This design was run with modified .lib files in place of the original ASAP7 PDK's. Gate delays, capacitances and power were changed (see the excerpt below), so these are not the results of the original ASAP7. The PDK's .lef, .gds and wire RC files are unchanged.

==> config.mk <==
export PLATFORM = asap7
export DESIGN_NAME = reg_bus_sched
export DESIGN_NICKNAME = d
export VERILOG_FILES = /design/src/rtl/reg_bus_pkg.sv /design/src/rtl/rr_arb2.sv /design/src/rtl/reg_bus_sched.sv
export SDC_FILE = /design/constraint.sdc
export NUM_CORES = 1
export LEC_CHECK = 0
export ABC_CLOCK_PERIOD_IN_PS = 945
export BUFFER_PORTS_ARGS = -buffer_cell BUFx2_ASAP7_75t_R
export CAP_MARGIN = 20
export CORE_ASPECT_RATIO = 0.75
export CORE_UTILIZATION = 50
export CORNER = TC
export CTS_CLUSTER_SIZE = 40
export DETAILED_ROUTE_END_ITERATION = 16
export GPL_TIMING_DRIVEN = 1
export MAX_ROUTING_LAYER = M5
export PLACE_DENSITY = 0.8
export SETUP_SLACK_MARGIN = 20.0
export SKIP_CTS_REPAIR_TIMING = 1
export SLEW_MARGIN = 40
export SYNTH_ARGS = -nofsm -noshare
export SYNTH_HDL_FRONTEND = slang
export SYNTH_HIERARCHICAL = 1
export SYNTH_MINIMUM_KEEP_SIZE = 0
export SYNTH_SLANG_ARGS = --single-unit
export TC_NLDM_LIB_FILES = /design/modified/asap7sc7p5t_AO_RVT_TT_nldm_211120.lib /design/modified/asap7sc7p5t_INVBUF_RVT_TT_nldm_220122.lib /design/modified/asap7sc7p5t_OA_RVT_TT_nldm_211120.lib /design/modified/asap7sc7p5t_SIMPLE_RVT_TT_nldm_211120.lib /design/modified/asap7sc7p5t_SEQ_RVT_TT_nldm_220123.lib
export TNS_END_PERCENT = 5
==> constraint.sdc <==
# times in ps, capacitances in fF
create_clock -name clk -period 945 [get_ports clk]
set_input_delay 189 -clock clk [delete_from_list [all_inputs] [get_ports clk]]
set_output_delay 189 -clock clk [all_outputs]
set_load 0.5 [all_outputs]
==> src/rtl/reg_bus_pkg.sv <==
// Shared types for the engine register-bus scheduler: bus commands,
// scheduler states and the start-operation register address.
package reg_bus_pkg;

  typedef enum logic [1:0] {
    CMD_IDLE = 2'd0,
    CMD_WR   = 2'd1,
    CMD_RD   = 2'd2,
    CMD_RSV  = 2'd3
  } cmd_t;

  typedef enum logic [2:0] {
    ST_IDLE,
    ST_ISSUE,
    ST_RD_CAP,
    ST_WAIT_DONE,
    ST_ACK
  } sched_state_t;

  localparam logic [1:0] START_ADDR = 2'b00;

  function automatic logic cmd_legal(input logic [1:0] cmd);
    return (cmd == CMD_WR) || (cmd == CMD_RD);
  endfunction

endpackage

==> src/rtl/rr_arb2.sv <==
// Two-way round-robin arbiter; the pointer remembers which requester was
// served last so the other one wins the next tie.
module rr_arb2 (
  input  logic       clk,
  input  logic       rst,
  input  logic [1:0] req,
  input  logic       en,
  output logic [1:0] gnt,
  output logic       vld
);

  logic last_q;

  always_comb begin
    gnt = 2'b00;
    if (en) begin
      case (req)
        2'b01:   gnt = 2'b01;
        2'b10:   gnt = 2'b10;
        2'b11:   gnt = last_q ? 2'b01 : 2'b10;
        default: gnt = 2'b00;
      endcase
    end
  end

  assign vld = |gnt;

  // Reset to 1 so requester 0 wins the very first tie.
  always_ff @(posedge clk or posedge rst) begin
    if (rst) begin
      last_q <= 1'b1;
    end else if (vld) begin
      last_q <= gnt[1];
    end
  end

endmodule

==> src/rtl/reg_bus_sched.sv <==
// Two-requester scheduler for the engine register bus: one transaction at a
// time, read-data capture, and bus hold after a start write until done/timeout.
module reg_bus_sched
  import reg_bus_pkg::*;
#(
  parameter int DATA_W      = 32,
  parameter int TIMEOUT_CYC = 1024
) (
  input  logic              clk,
  input  logic              rst,
  input  logic [1:0]        req_i,
  input  logic [1:0]        cmd0_i,
  input  logic [1:0]        addr0_i,
  input  logic [DATA_W-1:0] wdata0_i,
  input  logic [1:0]        cmd1_i,
  input  logic [1:0]        addr1_i,
  input  logic [DATA_W-1:0] wdata1_i,
  output logic [1:0]        ack_o,
  output logic              err_o,
  output logic [DATA_W-1:0] rdata_o,
  output logic [1:0]        bus_rd_wr_id_o,
  output logic [1:0]        bus_addr_o,
  output logic [DATA_W-1:0] bus_wdata_o,
  input  logic [DATA_W-1:0] bus_rdata_i,
  input  logic              engine_done_i,
  output logic              busy_o
);

  localparam logic [31:0] TO_LAST = 32'(TIMEOUT_CYC - 1);

  sched_state_t      state_q, state_d;
  logic [1:0]        masked_req, arb_gnt, gnt_q;
  logic              arb_vld, timeout, issue_legal;
  logic [1:0]        cmd_q, addr_q;
  logic [DATA_W-1:0] wdata_q, rd_hold_q;
  logic              err_q;
  logic [31:0]       cnt_q;

  // The requester acked this cycle still holds req; it must not be re-granted.
  assign masked_req = req_i & ~ack_o;

  rr_arb2 u_arb (
    .clk (clk),
    .rst (rst),
    .req (masked_req),
    .en  (state_q == ST_IDLE),
    .gnt (arb_gnt),
    .vld (arb_vld)
  );

  always_comb begin
    state_d = state_q;
    timeout = 1'b0;
    case (state_q)
      ST_IDLE:      if (arb_vld) state_d = ST_ISSUE;
      ST_ISSUE: begin
        if (!cmd_legal(cmd_q))       state_d = ST_ACK;
        else if (cmd_q == CMD_RD)    state_d = ST_RD_CAP;
        else if (addr_q == START_ADDR) state_d = ST_WAIT_DONE;
        else                         state_d = ST_ACK;
      end
      ST_RD_CAP:    state_d = ST_ACK;
      ST_WAIT_DONE: begin
        if (engine_done_i) begin
          state_d = ST_ACK;
        end else if ((TIMEOUT_CYC > 0) && (cnt_q == TO_LAST)) begin
          state_d = ST_ACK;
          timeout = 1'b1;
        end
      end
      ST_ACK:       state_d = ST_IDLE;
      default:      state_d = ST_IDLE;
    endcase
  end

  // Bus is driven only while issuing a legal command; otherwise it rests at 0.
  assign issue_legal    = (state_q == ST_ISSUE) && cmd_legal(cmd_q);
  assign bus_rd_wr_id_o = issue_legal ? cmd_q   : 2'b00;
  assign bus_addr_o     = issue_legal ? addr_q  : 2'b00;
  assign bus_wdata_o    = issue_legal ? wdata_q : '0;
  assign busy_o         = (state_q != ST_IDLE);

  always_ff @(posedge clk or posedge rst) begin
    if (rst) begin
      state_q <= ST_IDLE;
      gnt_q   <= 2'b00;
      err_q   <= 1'b0;
      cnt_q   <= '0;
      ack_o   <= 2'b00;
      err_o   <= 1'b0;
      rdata_o <= '0;
    end else begin
      state_q <= state_d;
      ack_o   <= 2'b00;
      err_o   <= 1'b0;
      case (state_q)
        ST_IDLE: begin
          if (arb_vld) begin
            gnt_q <= arb_gnt;
            err_q <= 1'b0;
          end
        end
        ST_ISSUE: begin
          // WAIT_DONE is only entered from here, so this is the entry clear.
          cnt_q <= '0;
          if (!cmd_legal(cmd_q)) err_q <= 1'b1;
        end
        ST_WAIT_DONE: begin
          cnt_q <= cnt_q + 32'd1;
          if (timeout) err_q <= 1'b1;
        end
        ST_ACK: begin
          ack_o <= gnt_q;
          err_o <= err_q;
          if (cmd_q == CMD_RD) rdata_o <= rd_hold_q;
        end
        default: ;
      endcase
    end
  end

  always_ff @(posedge clk) begin
    if ((state_q == ST_IDLE) && arb_vld) begin
      cmd_q   <= arb_gnt[1] ? cmd1_i   : cmd0_i;
      addr_q  <= arb_gnt[1] ? addr1_i  : addr0_i;
      wdata_q <= arb_gnt[1] ? wdata1_i : wdata0_i;
    end
    if (state_q == ST_RD_CAP) rd_hold_q <= bus_rdata_i;
  end

endmodule

==> asap7_excerpts/config.mk <==
# From asap7/config.mk (excerpt)
# A value set with ?= is a default, which the design's own settings replace.
export DONT_USE_CELLS          = *x1p*_ASAP7* *xp*_ASAP7*
export DONT_USE_CELLS          += SDF* ICG*
export IO_PLACER_H             ?= M4
export IO_PLACER_V             ?= M5
export MIN_ROUTING_LAYER       ?= M2
export MIN_CLK_ROUTING_LAYER   ?= M4
export MAX_ROUTING_LAYER       ?= M7
==> asap7_excerpts/tech.lef <==
# From asap7/lef/asap7_tech_1x_201209.lef (excerpt)
LAYER M2
  TYPE ROUTING ;
  DIRECTION HORIZONTAL ;
  WIDTH 0.018 ;
  PITCH 0.045 0.036 ;
END M2
LAYER M3
  TYPE ROUTING ;
  DIRECTION VERTICAL ;
  PITCH 0.036 ;
  WIDTH 0.018 ;
END M3
LAYER M4
  TYPE ROUTING ;
  DIRECTION HORIZONTAL ;
  PITCH 0.048 ;
  WIDTH 0.024 ;
END M4
LAYER M5
  TYPE ROUTING ;
  DIRECTION VERTICAL ;
  PITCH 0.048 ;
  WIDTH 0.024 ;
END M5
LAYER M6
  TYPE ROUTING ;
  DIRECTION HORIZONTAL ;
  PITCH 0.064 ;
  WIDTH 0.032 ;
END M6
LAYER M7
  TYPE ROUTING ;
  DIRECTION VERTICAL ;
  PITCH 0.064 ;
  WIDTH 0.032 ;
  TYPE ROUTING ;
  DIRECTION VERTICAL ;
END M7
# From asap7/lef/asap7sc7p5t_28_R_1x_220121a.lef (excerpt)
SITE asap7sc7p5t
  CLASS CORE ;
  SIZE 0.054 BY 0.270 ;
END asap7sc7p5t
==> asap7_excerpts/setRC.tcl <==
# From asap7/setRC.tcl (excerpt)
# Resistance in kohm and capacitance in fF, per um of wire. Final timing uses extracted values instead.
set_layer_rc -layer M2 -resistance 4.62311E-02 -capacitance 1.84542E-01
set_layer_rc -layer M3 -resistance 3.63251E-02 -capacitance 1.53955E-01
set_layer_rc -layer M4 -resistance 2.03083E-02 -capacitance 1.89434E-01
set_layer_rc -layer M5 -resistance 1.93005E-02 -capacitance 1.71593E-01
set_layer_rc -layer M6 -resistance 1.18619E-02 -capacitance 1.76146E-01
set_layer_rc -layer M7 -resistance 1.25311E-02 -capacitance 1.47030E-01
set_wire_rc -signal -resistance 3.23151E-02 -capacitance 1.73323E-01
set_wire_rc -clock -resistance 5.13971E-02 -capacitance 1.44549E-01
==> asap7_excerpts/modified/cells.lib <==
/* modified .lib: these are not the original PDK's values */
/* An excerpt, not the whole library; the values are the modified ones that the flow read. Cells:
   for some kinds of gate, the type with the most instances after synthesis of run 1. It also covers
   part of the worst setup path after layout of run 1. Some of that path's arcs have their delay
   table, with only the index points near the path's slews and loads. Further tables are examples,
   with their first few index points only. All files have the units and conditions of the first.
   Everything else is left out. */
/* /design/modified/asap7sc7p5t_AO_RVT_TT_nldm_211120.lib (modified) */
library (asap7sc7p5t_AO_RVT_TT_nldm_211120) {
  delay_model : table_lookup;
  capacitive_load_unit (1,ff);
  leakage_power_unit : "1pW";
  time_unit : "1ps";
  voltage_unit : "1V";
  nom_voltage : 0.7;
  lu_table_template (delay_template_7x7_x1) {
    variable_1 : input_net_transition;
    variable_2 : total_output_net_capacitance;
  }
  cell (AOI21x1_ASAP7_75t_R) {
    area : 0.11664;
    leakage_power () {
      value : 200.595;
    }
    pin (Y) {
      direction : output;
      function : "(!A1 * !B) + (!A2 * !B)";
      timing () {
        related_pin : "A1";
        timing_sense : negative_unate;
        timing_type : combinational;
        cell_rise (delay_template_7x7_x1) {
          index_1 ("5, 10, 20");
          index_2 ("0.36, 0.72, 1.44");
          values ( \
            "10.6912, 12.6906, 16.5324", \
            "12.3231, 14.3035, 18.1683", \
            "14.758, 17.1421, 21.4369" \
          );
        }
      }
    }
    pin (A1) {
      direction : input;
      capacitance : 1.01239;
    }
    pin (A2) {
      direction : input;
      capacitance : 0.876593;
    }
    pin (B) {
      direction : input;
      capacitance : 1.03228;
    }
  }
}
/* /design/modified/asap7sc7p5t_INVBUF_RVT_TT_nldm_220122.lib (modified) */
library (asap7sc7p5t_INVBUF_RVT_TT_nldm_211120) {
  lu_table_template (delay_template_7x7_x1) {
    variable_1 : input_net_transition;
    variable_2 : total_output_net_capacitance;
  }
  cell (BUFx2_ASAP7_75t_R) {
    area : 0.0729;
    leakage_power () {
      value : 305.594;
    }
    pin (Y) {
      direction : output;
      function : "A";
      timing () {
        related_pin : "A";
        timing_sense : positive_unate;
        timing_type : combinational;
        cell_fall (delay_template_7x7_x1) {
          index_1 ("20, 40");
          index_2 ("1.44, 2.88");
          values ( \
            "28.6012, 32.1829", \
            "36.3256, 40.1059" \
          );
        }
      }
    }
    pin (A) {
      direction : input;
      capacitance : 0.571679;
    }
  }
  cell (INVx1_ASAP7_75t_R) {
    area : 0.04374;
    leakage_power () {
      value : 59.8558;
    }
    pin (Y) {
      direction : output;
      function : "!A";
      timing () {
        related_pin : "A";
        timing_sense : negative_unate;
        timing_type : combinational;
        cell_rise (delay_template_7x7_x1) {
          index_1 ("5, 10, 20");
          index_2 ("0.72, 1.44");
          values ( \
            "7.25251, 10.3333", \
            "9.13433, 12.1967", \
            "12.1729, 16.032" \
          );
        }
      }
    }
    pin (A) {
      direction : input;
      capacitance : 0.830704;
    }
  }
}
/* /design/modified/asap7sc7p5t_OA_RVT_TT_nldm_211120.lib (modified) */
library (asap7sc7p5t_OA_RVT_TT_nldm_211120) {
  lu_table_template (delay_template_7x7_x1) {
    variable_1 : input_net_transition;
    variable_2 : total_output_net_capacitance;
  }
  cell (OA211x2_ASAP7_75t_R) {
    area : 0.11664;
    leakage_power () {
      value : 318.476;
    }
    pin (Y) {
      direction : output;
      function : "(A1 * B * C) + (A2 * B * C)";
      timing () {
        related_pin : "A1";
        timing_sense : positive_unate;
        timing_type : combinational;
        cell_rise (delay_template_7x7_x1) {
          index_1 ("5, 10, 20");
          index_2 ("1.44, 2.88, 5.76");
          values ( \
            "36.2084, 41.9708, 51.5917", \
            "38.1477, 43.9173, 53.5268", \
            "42.4076, 48.1564, 57.7375" \
          );
        }
      }
    }
    pin (A1) {
      direction : input;
      capacitance : 0.463687;
    }
    pin (A2) {
      direction : input;
      capacitance : 0.491063;
    }
    pin (B) {
      direction : input;
      capacitance : 0.374121;
    }
    pin (C) {
      direction : input;
      capacitance : 0.384231;
    }
  }
}
/* /design/modified/asap7sc7p5t_SIMPLE_RVT_TT_nldm_211120.lib (modified) */
library (asap7sc7p5t_SIMPLE_RVT_TT_nldm_211120) {
  lu_table_template (delay_template_7x7_x1) {
    variable_1 : input_net_transition;
    variable_2 : total_output_net_capacitance;
  }
  power_lut_template (power_template_7x7_x1) {
    variable_1 : input_transition_time;
    variable_2 : total_output_net_capacitance;
  }
  cell (AND2x2_ASAP7_75t_R) {
    area : 0.08748;
    leakage_power () {
      value : 158.773;
    }
    pin (Y) {
      direction : output;
      function : "(A * B)";
      timing () {
        related_pin : "A";
        timing_sense : positive_unate;
        timing_type : combinational;
        cell_rise (delay_template_7x7_x1) {
          index_1 ("5, 10, 20");
          index_2 ("1.44, 2.88, 5.76");
          values ( \
            "21.5838, 25.5638, 32.4787", \
            "22.9292, 26.8972, 33.8388", \
            "25.4934, 29.4546, 36.3784" \
          );
        }
      }
    }
    pin (A) {
      direction : input;
      capacitance : 0.618657;
    }
    pin (B) {
      direction : input;
      capacitance : 0.673692;
    }
  }
  cell (NAND2x1_ASAP7_75t_R) {
    area : 0.08748;
    leakage_power () {
      value : 191.595;
    }
    pin (Y) {
      direction : output;
      function : "(!A) + (!B)";
      timing () {
        related_pin : "A";
        timing_sense : negative_unate;
        timing_type : combinational;
        cell_rise (delay_template_7x7_x1) {
          index_1 ("20, 40, 80");
          index_2 ("1.44, 2.88");
          values ( \
            "16.6915, 21.8834", \
            "22.5351, 28.6092", \
            "31.0143, 39.1174" \
          );
        }
      }
      internal_power () {
        related_pin : "B";
        rise_power (power_template_7x7_x1) {
          index_1 ("5, 10, 20");
          index_2 ("0.72, 1.44");
          values ( \
            "0.190017, 0.197576", \
            "0.182542, 0.188464", \
            "0.175147, 0.179653" \
          );
        }
      }
    }
    pin (A) {
      direction : input;
      capacitance : 0.871361;
    }
    pin (B) {
      direction : input;
      capacitance : 0.871491;
    }
  }
  cell (NOR2x1_ASAP7_75t_R) {
    area : 0.08748;
    leakage_power () {
      value : 147.713;
    }
    pin (Y) {
      direction : output;
      function : "(!A * !B)";
      timing () {
        related_pin : "B";
        timing_sense : negative_unate;
        timing_type : combinational;
        cell_fall (delay_template_7x7_x1) {
          index_1 ("40, 80, 160");
          index_2 ("0.72, 1.44");
          values ( \
            "20.6257, 26.4254", \
            "27.2543, 35.0467", \
            "36.4165, 47.0494" \
          );
        }
      }
      internal_power () {
        related_pin : "B";
        rise_power (power_template_7x7_x1) {
          index_1 ("5, 10, 20");
          index_2 ("0.72, 1.44, 2.88");
          values ( \
            "0.189307, 0.193017, 0.195683", \
            "0.183305, 0.189014, 0.190598", \
            "0.179185, 0.182226, 0.185606" \
          );
        }
      }
    }
    pin (A) {
      direction : input;
      capacitance : 1.08147;
    }
    pin (B) {
      direction : input;
      capacitance : 1.09855;
    }
  }
  cell (OR3x1_ASAP7_75t_R) {
    area : 0.08748;
    leakage_power () {
      value : 107.677;
    }
    pin (Y) {
      direction : output;
      function : "(A) + (B) + (C)";
      timing () {
        related_pin : "B";
        timing_sense : positive_unate;
        timing_type : combinational;
        cell_rise (delay_template_7x7_x1) {
          index_1 ("10, 20, 40, 80");
          index_2 ("5.76, 11.52, 23.04");
          values ( \
            "51.7177, 84.4579, 149.818", \
            "56.1799, 88.9828, 154.295", \
            "62.3284, 95.1136, 160.507", \
            "70.2791, 103.283, 168.754" \
          );
        }
      }
    }
    pin (A) {
      direction : input;
      capacitance : 0.585594;
    }
    pin (B) {
      direction : input;
      capacitance : 0.547531;
    }
    pin (C) {
      direction : input;
      capacitance : 0.547815;
    }
  }
  cell (TIEHIx1_ASAP7_75t_R) {
    area : 0.04374;
    leakage_power () {
      value : 1.69229;
    }
    pin (H) {
      direction : output;
      function : "1";
    }
  }
  cell (XOR2x2_ASAP7_75t_R) {
    area : 0.16038;
    leakage_power () {
      value : 423.552;
    }
    pin (Y) {
      direction : output;
      function : "(A * !B) + (!A * B)";
      timing () {
        related_pin : "A";
        timing_sense : positive_unate;
        timing_type : combinational;
        when : "!B";
        cell_rise (delay_template_7x7_x1) {
          index_1 ("5, 10");
          index_2 ("1.44, 2.88, 5.76");
          values ( \
            "17.246, 20.1708, 25.1835", \
            "18.1491, 21.072, 26.0846" \
          );
        }
      }
    }
    pin (A) {
      direction : input;
      capacitance : 1.24313;
    }
    pin (B) {
      direction : input;
      capacitance : 1.31224;
    }
  }
}
/* /design/modified/asap7sc7p5t_SEQ_RVT_TT_nldm_220123.lib (modified) */
library (asap7sc7p5t_SEQ_RVT_TT_nldm_220123) {
  lu_table_template (delay_template_7x7) {
    variable_1 : input_net_transition;
    variable_2 : total_output_net_capacitance;
  }
  power_lut_template (passive_power_template_7x1) {
    variable_1 : input_transition_time;
  }
  cell (DFFASRHQNx1_ASAP7_75t_R) {
    area : 0.37908;
    leakage_power () {
      value : 424.176;
    }
    pin (QN) {
      direction : output;
      function : "IQN";
      timing () {
        related_pin : "CLK";
        timing_sense : non_unate;
        timing_type : rising_edge;
        cell_fall (delay_template_7x7) {
          index_1 ("10, 20");
          index_2 ("5.76, 11.52");
          values ( \
            "94.7307, 119.593", \
            "98.5984, 123.463" \
          );
        }
      }
    }
    pin (CLK) {
      direction : input;
      capacitance : 0.416609;
      internal_power () {
        when : "(!D * !RESETN * !SETN * !QN)";
        rise_power (passive_power_template_7x1) {
          index_1 ("5, 10");
          values ( \
            "0.301726, 0.298442" \
          );
        }
      }
    }
    pin (D) {
      direction : input;
      capacitance : 0.505511;
    }
    pin (RESETN) {
      direction : input;
      capacitance : 0.665811;
    }
    pin (SETN) {
      direction : input;
      capacitance : 0.971505;
    }
    ff (IQN,IQNN) {
      clear : "!SETN";
      clocked_on : "CLK";
      next_state : "!D";
      preset : "!RESETN";
    }
  }
}
Results with the modified .lib:
The excerpt's cells in the synthesized netlist of run 1 --
Instances and area:
- NAND2x1 | count 87, total area 7.611 um^2
- INVx1 | count 86, total area 3.762 um^2
- DFFASRHQNx1 | count 74, total area 28.052 um^2
- NOR2x1 | count 73, total area 6.386 um^2
- BUFx2 | count 43, total area 3.135 um^2
- AOI21x1 | count 40, total area 4.666 um^2
- OA211x2 | count 39, total area 4.549 um^2
- OR3x1 | count 21, total area 1.837 um^2
- AND2x2 | count 19, total area 1.662 um^2
- XOR2x2 | count 12, total area 1.925 um^2
- TIEHIx1 | count 2, total area 0.087 um^2
- other types (15) | count 217, total area 34.802 um^2
- all cells | count 713, total area 98.473 um^2

Cell delays on the worst setup path of the routed design of run 1 --
With extracted wires. A load is pins plus wire; the timer also models wire resistance, so a delay can differ from the table's value at that load.
Start of the path: path kind reg-to-output, clock arrival at the launching flip-flop 109.5 ps
Arc by arc:
- DFFASRHQNx1 | arc CLK->QN, transitions rise->fall, wire delay to the input 0.0 ps, input slew 19.4 ps, fanout 9, load 6.99 fF, arc delay 103.3 ps
- NAND2x1 | arc A->Y, transitions fall->rise, wire delay to the input 0.7 ps, input slew 76.6 ps, fanout 3, load 2.51 fF, arc delay 36.1 ps
- OR3x1 | arc B->Y, transitions rise->rise, wire delay to the input 0.1 ps, input slew 39.0 ps, fanout 10, load 11.50 fF, arc delay 93.2 ps
- BUFx3 | arc A->Y, transitions rise->rise, wire delay to the input 1.8 ps, input slew 157.8 ps, fanout 26, load 33.07 fF, arc delay 98.2 ps
- NOR2x1 | arc B->Y, transitions rise->fall, wire delay to the input 10.3 ps, input slew 135.4 ps, fanout 1, load 0.83 fF, arc delay 35.1 ps
- BUFx2 | arc A->Y, transitions fall->fall, wire delay to the input 0.1 ps, input slew 39.0 ps, fanout 1, load 0.74 fF, arc delay 34.1 ps
At the end point: arrival 522.6 ps, data required time 756.0 ps, path slack 233.4 ps

Results with the modified .lib:
==> results.txt, run 1 <==
----------------------------------------------------
[Worst setup path]
  Timing startpoint of the critical path ... state_q[1]
  Critical-path cell with the highest stage delay ... DFFASRHQNx1
  Cell family with the largest share of critical-path delay ... simple AND/OR/NAND/NOR gates
  R2r setup slk ... 425 ps
  End point of the critical path ... bus_wdata_o[29]
  CP cell instances ... NAND2x1 -> OR3x1 -> BUFx3 -> NOR2x1 -> BUFx2
  Buffers and inverters on the worst path ... 2
  Startpoint of the most critical register-to-register path ... state_q[0]
  Required arrival time at the worst endpoint ... 756 ps
  Cell depth of the worst setup path ... 5
  Highest cell delay on the worst timing path ... 103 ps
  CP startpoint kind ... flop
  Maximum fanout encountered on the critical timing path ... 26
  Worst r2r path cells ... 6
  Kind of capture point of the worst setup path ... output port
  Critical R2R Capture ... wdata_q[2]
  Critical path class ... reg -> out
  Arrival time of the worst setup path ... 523 ps

[Finish]
  Diodes inserted ... 0
  Most common library cell in the layout ignoring fill and taps ... BUFx2
  Final core utilization ... 63.7%
  Non-filler instance count after layout ... 1056
  Number of filler instances in the final layout ... 982
  Total area of sequential cells ... 47.9 um^2
  Final net count ... 1064
  Most used cells in the layout excluding fill and tap cells ... BUFx2, NAND2x1, INVx1
  Share of cells above drive strength 1 ... 36.2%
  Layout overhead on the synthesized area ... 24.1%
  Area of combinational cells with multiple inputs ... 43.4 um^2

[Die]
  Floorplan Core Area ... 192 um^2
  Standard-cell rows ... 44
  Number of I/O pins ... 181
  Die ar. ... 258 um^2
  Starting density of the core ... 51.3%
  Die X-Extent ... 18.2 um
  Vertical extent of the die ... 14.2 um

[Routing]
  Wl on M2 ... 772 um
  Number of nets still failing antenna checks after routing ... 0
  Wire length on M4 ... 292 um
  Pre-Repair DR Iteration Count ... 3
  Vias per inst ... 6.56
  DR WL M3 ... 790 um
  Violation count after the first detailed-route iteration ... 235
  Overall via count from detail_route ... 6927
  Final wirelength ... 1930 um
  Per-cell routed wire length ... 1.83 um
  Drc violations ... 0

[STA]
  Setup-failing EPs final ... 0
  Worst-case hold slack ... 65.6 ps
  Fraction of the cycle the final worst path needs ... 75.3%
  Setup TNS ... 0 ps
  Slew margin rel. ... 45.2%
  Maximum achievable frequency ... 1410 MHz
  Hold violation count in the final report ... 0
  Setup repair after global routing missed its margin ... false
  Number of pins with negative max-slew slack in the final report ... 0
  Worst clock skew ... 14.0 ps
  Final min period ... 712 ps
  Slew of the pin with the lowest slew margin ... 175 ps

[Synth]
  Top cells by area, synth ... DFFASRHQNx1, DFFHQNx1, NAND2x1
  Share of Yosys cell area claimed by the top area cell type ... 28.5%
  Cell accounting for the most synthesized area ... DFFASRHQNx1
  Yosys warning total ... 33
  Yosys cell types ... 26
  Total of flip-flops plus latches after synthesis ... 142
  Synth Instances ... 713
  Post-synthesis instance area ... 98.5 um^2
  Sequential area share after synthesis ... 48.6%
  Syn Area/Cell ... 0.138 um^2

[Place]
  Final HPWL from detailed placement ... 1430 um
  Count of input and output buffers ... 180
  Placed insts ... 1016
  GPL Wtd Cong ... 0.634

[Power]
  Worst VDD drop ... 2.91 mV
  Ratio of total power to cell area ... 6800 nW/um^2
  Leakage power ... 175 nW
  Pwr Total ... 0.831 mW

[Global route]
  Global-route wire length before repair ... 3020 um
  Number of global-route vias before repair ... 6260
  Gr ovfl total ... 0
  Maximum number of pins on one net before global-route repair ... 65
  GRT Total Usage ... 11.9%

[Clock tree]
  Clock latency of the later-clocked register in the worst-skew pair ... 111 ps
  Number of buffers between clock root and the deepest sink ... 2
  Total number of clock tree sinks ... 142
  TritonCTS Buffers ... 17
  Register clock-pin slew on the reported worst setup and hold paths ... 20 ps
  Cell chosen for the clock root ... BUFx4
  Clock tree from TritonCTS ... built
  Maximum level of the CTS H-tree ... 4

[Worst hold path]
  Startpoint of the lowest-slack hold path ... wdata_q[11]
  Worst hold-check path type ... reg -> reg
  Hold-critical path depth ... 1

[Run]
  Max Cap Viol ... 0

[Outcome]
  Run status ... finished clean

----------------------------------------------------
per-stage QoR:
stage,worst slack [ps],area [um^2]
final,233,122
after global routing,211,122
after CTS,237,120
after detailed placement,355,115
after global placement,365,115
after floorplan,476,102
Yosys cell counts (all sizes together):
cell type,number
AND3,17
INV,86
NAND2,87
OR2,9
BUF,45
XOR2,12
TIEHI,2
AND2,19
OA211,39
AOI21,40
DFFHQN,68
OR3,21
XNOR2,3
OA21,37
OR4,18
NOR3,2
NOR2,73
AND4,8
AO21,36
OAI21,9
DFFASRHQN,74
AO31,1
OR5,6
AOI22,1
per-layer routing:
metal	GRT usage, %	part of all wire (%)	vias to the layer above
M7	-	0	-
M5	2.61	3.9	0
M3	15.1	41	466
M6	-	0	0
M4	5.52	15	88
M2	22.3	40	3632
M1	-	-	2741
how the worst min path moves through the flow:
stage	slack, ps	end
floorplan	64	wdata_q[0]
global placement	66	wdata_q[17]
detailed placement	66	wdata_q[15]
CTS	66	wdata_q[15]
global route	68	wdata_q[11]
finish	66	wdata_q[11]
power by group:
part	leakage (nW)	total (mW)	internal, mW	switching (mW)
Combinational	120	0.290	0.141	0.149
Sequential	40.3	0.369	0.316	0.0538
Clock	15.0	0.172	0.0948	0.0770
sequential cells by signal (all words and copies together) (netlist names):
register,count
ack_o,2
addr_q,2
cmd_q,2
cnt_q,32
err_o,1
err_q,1
gnt_q,2
rd_hold_q,32
rdata_o,32
state_q,3
u_arb/last_q,1
wdata_q,32
logic make-up (layout without fill, tap and decap cells):
kind of cell	Yosys count	in the layout	synth area share [%]
other	2	74	0.0888
AOI/OAI and AO/OA	163	163	17.8
buffers and inverters	131	314	7.18
DFF	142	142	48.6
xor gates and xnor gates	15	15	2.44
and+or+nand+nor	260	260	23.8
area by class of cell:
cell class                      instances  share of cell area [%]
Tie cell                               74                    2.65
Tap cell                               88                    2.10
Timing Repair Buffer                  196                    13.3
Sequential cell                       142                    39.2
Inverter                               86                    3.09
Multi-Input combinational cell        438                    35.5
Clock buffer                           19                    3.28
Clock inverter                         13                   0.871
Power figures use the tool's default switching activity.
==> run 2, diff against run 1 <==
--- a/config.mk
+++ b/config.mk
@@ -5,7 +5,7 @@
 export SDC_FILE = /design/constraint.sdc
 export NUM_CORES = 1
 export LEC_CHECK = 0
-export ABC_CLOCK_PERIOD_IN_PS = 945
+export ABC_CLOCK_PERIOD_IN_PS = 590
 export BUFFER_PORTS_ARGS = -buffer_cell BUFx2_ASAP7_75t_R
 export CAP_MARGIN = 20
 export CORE_ASPECT_RATIO = 0.75
@@ -15,7 +15,7 @@
 export DETAILED_ROUTE_END_ITERATION = 16
 export GPL_TIMING_DRIVEN = 1
 export MAX_ROUTING_LAYER = M5
-export PLACE_DENSITY = 0.8
+export PLACE_DENSITY = 0.83
 export SETUP_SLACK_MARGIN = 20.0
 export SKIP_CTS_REPAIR_TIMING = 1
 export SLEW_MARGIN = 40
==> constraint.sdc (replaced) <==
# times in ps, capacitances in fF
create_clock -name clk -period 590 [get_ports clk]
set_input_delay 118 -clock clk [delete_from_list [all_inputs] [get_ports clk]]
set_output_delay 118 -clock clk [all_outputs]
set_load 0.5 [all_outputs]
Results with the modified .lib:
==> run 2 against run 1 <==
Count of clock-buffer cells in the layout shrank 2; via count grew 1.3%; worst setup slack lost 190 ps; global-route usage grew 0.13 points; sequential power grew 60%; combinational power grew 58%; routed wire length grew 1.8%; hold slack lost 51 ps; first-iteration DRC count shrank 46%; sequential share of layout area grew 0.56 points; core utilization shrank 0.90 points; critical path type unchanged; largest power group unchanged.
==> results.txt, run 2 (synthesized netlist as in run 1, its figures left out) <==
----------------------------------------------------
[STA]
  Setup repair after global routing missed its margin ... false
  Final min period ... 551 ps
  Slew of the pin with the lowest slew margin ... 157 ps (-18.6 ps)
  Hold violation count in the final report ... 0 (unchanged)
  Maximum achievable frequency ... 1810 MHz
  Number of pins with negative max-slew slack in the final report ... 0 (unchanged)
  Setup-failing EPs final ... 0 (unchanged)
  Final WS setup ... 38.6 ps (-195 ps)
  Worst clock skew ... 8.40 ps (-5.63 ps)
  Fraction of the cycle the final worst path needs ... 93.5%
  Setup TNS ... 0 ps (unchanged)
  Slew margin rel. ... 51.0% (+5.8 points)

[Worst setup path]
  Arrival time of the worst setup path ... 433 ps (-89 ps)
  Buffers and inverters on the worst path ... 2 (unchanged)
  Kind of capture point of the worst setup path ... output port
  Critical-path cell with the highest stage delay ... DFFHQNx1
  Critical path class ... reg -> out
  CP cell instances ... XNOR2x2 -> OR3x2 -> BUFx6f -> NOR2x1 -> BUFx2
  CP startpoint kind ... flop
  Highest cell delay on the worst timing path ... 88 ps (-15 ps)
  Required arrival time at the worst endpoint ... 472 ps (-284 ps)
  Cell family with the largest share of critical-path delay ... simple AND/OR/NAND/NOR gates
  Maximum fanout encountered on the critical timing path ... 30 (+15%)

[Power]
  Pwr Total ... 1.31 mW (+57%)
  Clk pwr share ... 19.9% (-0.8 points)
  Sequential share of power ... 45.0% (+0.6 points)
  Portion of total power attributed to combinational logic ... 35.1% (+0.2 points)
  Worst VDD drop ... 5.59 mV (+92%)
  Leakage power ... 165 nW (-5.9%)
  Switching share of total power ... 34.8% (+1.2 points)
  Ratio of total power to cell area ... 10900 nW/um^2 (+60%)
  Cell internal power dissipation ... 0.852 mW (+54%)
  Sw power ... 0.455 mW (+63%)

[Die]
  Floorplan Core Area ... 192 um^2 (unchanged)
  Die ar. ... 258 um^2 (unchanged)
  Standard-cell rows ... 44 (unchanged)
  Vertical extent of the die ... 14.2 um (unchanged)
  Starting density of the core ... 51.3% (unchanged)
  Number of I/O pins ... 181 (unchanged)
  Die X-Extent ... 18.2 um (unchanged)

[Finish]
  Most common library cell in the layout ignoring fill and taps ... BUFx2
  Most used cells in the layout excluding fill and tap cells ... BUFx2, NAND2x1, INVx1
  Final net count ... 1064 (unchanged)
  Non-filler instance count after layout ... 1056 (unchanged)
  Number of filler instances in the final layout ... 967 (-1.5%)
  Layout overhead on the synthesized area ... 22.4%
  Diodes inserted ... 0 (unchanged)
  Share of cells above drive strength 1 ... 36.3% (+0.10 points)
  Final core utilization ... 62.8% (-0.90 points)

[Routing]
  Wl on M2 ... 755 um (-2.2%)
  Final wirelength ... 1970 um (+1.8%)
  Drc violations ... 0 (unchanged)
  Number of nets still failing antenna checks after routing ... 0 (unchanged)
  Pre-Repair DR Iteration Count ... 4 (+1)
  Overall via count from detail_route ... 7014 (+1.3%)
  Vias per inst ... 6.64 (+1.3%)
  DR WL M3 ... 839 um (+6.2%)
  Wire length on M4 ... 302 um (+3.4%)
  Per-cell routed wire length ... 1.86 um (+1.8%)
  Violation count after the first detailed-route iteration ... 128 (-46%)

[Place]
  Count of input and output buffers ... 180 (unchanged)
  Post-placement setup slack ... 132 ps (-223 ps)
  GPL Wtd Cong ... 0.621 (-2.0%)
  Final HPWL from detailed placement ... 1440 um (+0.35%)
  Placed insts ... 1015 (-0.098%)

[Clock tree]
  Register clock-pin slew on the reported worst setup and hold paths ... 20 ps (about the same)
  Maximum level of the CTS H-tree ... 4 (unchanged)
  Total number of clock tree sinks ... 142 (unchanged)
  Clock latency of the later-clocked register in the worst-skew pair ... 107 ps (-4 ps)
  Clock tree from TritonCTS ... built
  TritonCTS Buffers ... 17 (unchanged)
  Cell chosen for the clock root ... BUFx4
  Number of buffers between clock root and the deepest sink ... 2 (unchanged)

[Outcome]
  Run status ... finished clean

[Global route]
  Maximum number of pins on one net before global-route repair ... 65 (unchanged)
  Global-route wire length before repair ... 3050 um (+0.93%)
  Number of global-route vias before repair ... 6476 (+3.5%)
  Gr ovfl total ... 0 (unchanged)
  GRT Total Usage ... 12.0% (+0.13 points)

[Worst hold path]
  Worst hold-check path type ... in -> async

[Run]
  Max Cap Viol ... 0 (unchanged)

----------------------------------------------------
## run 2: power groups by stage
stage                     clock (mW)  combinational (mW)  sequential [mW]
after floorplan                    0               0.346            0.588
after global placement             0               0.435            0.603
after detailed placement           0               0.443            0.602
after CTS                      0.262               0.444            0.593
after global routing           0.271               0.488            0.595
final                          0.260               0.458            0.589
## run 2: metrics by stage
step	cell area, um^2	hold WS [ps]
floorplan	102	64.4
global placement	115	66.1
detailed placement	115	66.4
CTS	120	11.8
global route	120	9.99
finish	120	14.5
## run 2: layout make-up
cell class,instances,area [um^2],share of cell area [%]
Tie cell,74,3.24,2.69
Tap cell,88,2.57,2.13
Sequential cell,142,47.9,39.7
Timing Repair Buffer,196,14.9,12.3
Multi-Input combinational cell,438,43.4,36.1
Clock buffer,17,3.37,2.80
Inverter,86,3.79,3.15
Clock inverter,15,1.33,1.10
## run 2: path summary, 6_finish.rpt
path | depth (start not counted) | start | to | slack (ps)
worst max-delay path | 5 | cmd_q[1] | bus_wdata_o[17] | 39
worst min-delay path | 2 | rst | u_arb/last_q | 14
worst max register to register | 7 | state_q[0] | wdata_q[16] | 123
worst min register to register | 1 | wdata_q[11] | wdata_q[11] | 66
max in group asynchronous | 3 | rst | rdata_o[26] | 407
min in group clk | 2 | bus_rdata_i[16] | rd_hold_q[16] | 38
## run 2: worst register-to-register path: cells and delay by family, from the launching register on
kind	cells	stage delay, ps
DFF	1	94
and+or+nand+nor	2	71
buffers and inverters	2	109
AOI/OAI and AO/OA	3	170
## run 2: layer usage
metal | global-route usage, % | share of wire, % | vias up
M2 | 22.2 | 38 | 3694
M5 | 2.45 | 3.6 | 0
M6 | - | 0 | 0
M1 | - | - | 2741
M3 | 15.9 | 43 | 493
M7 | - | 0 | -
M4 | 5.46 | 15 | 86
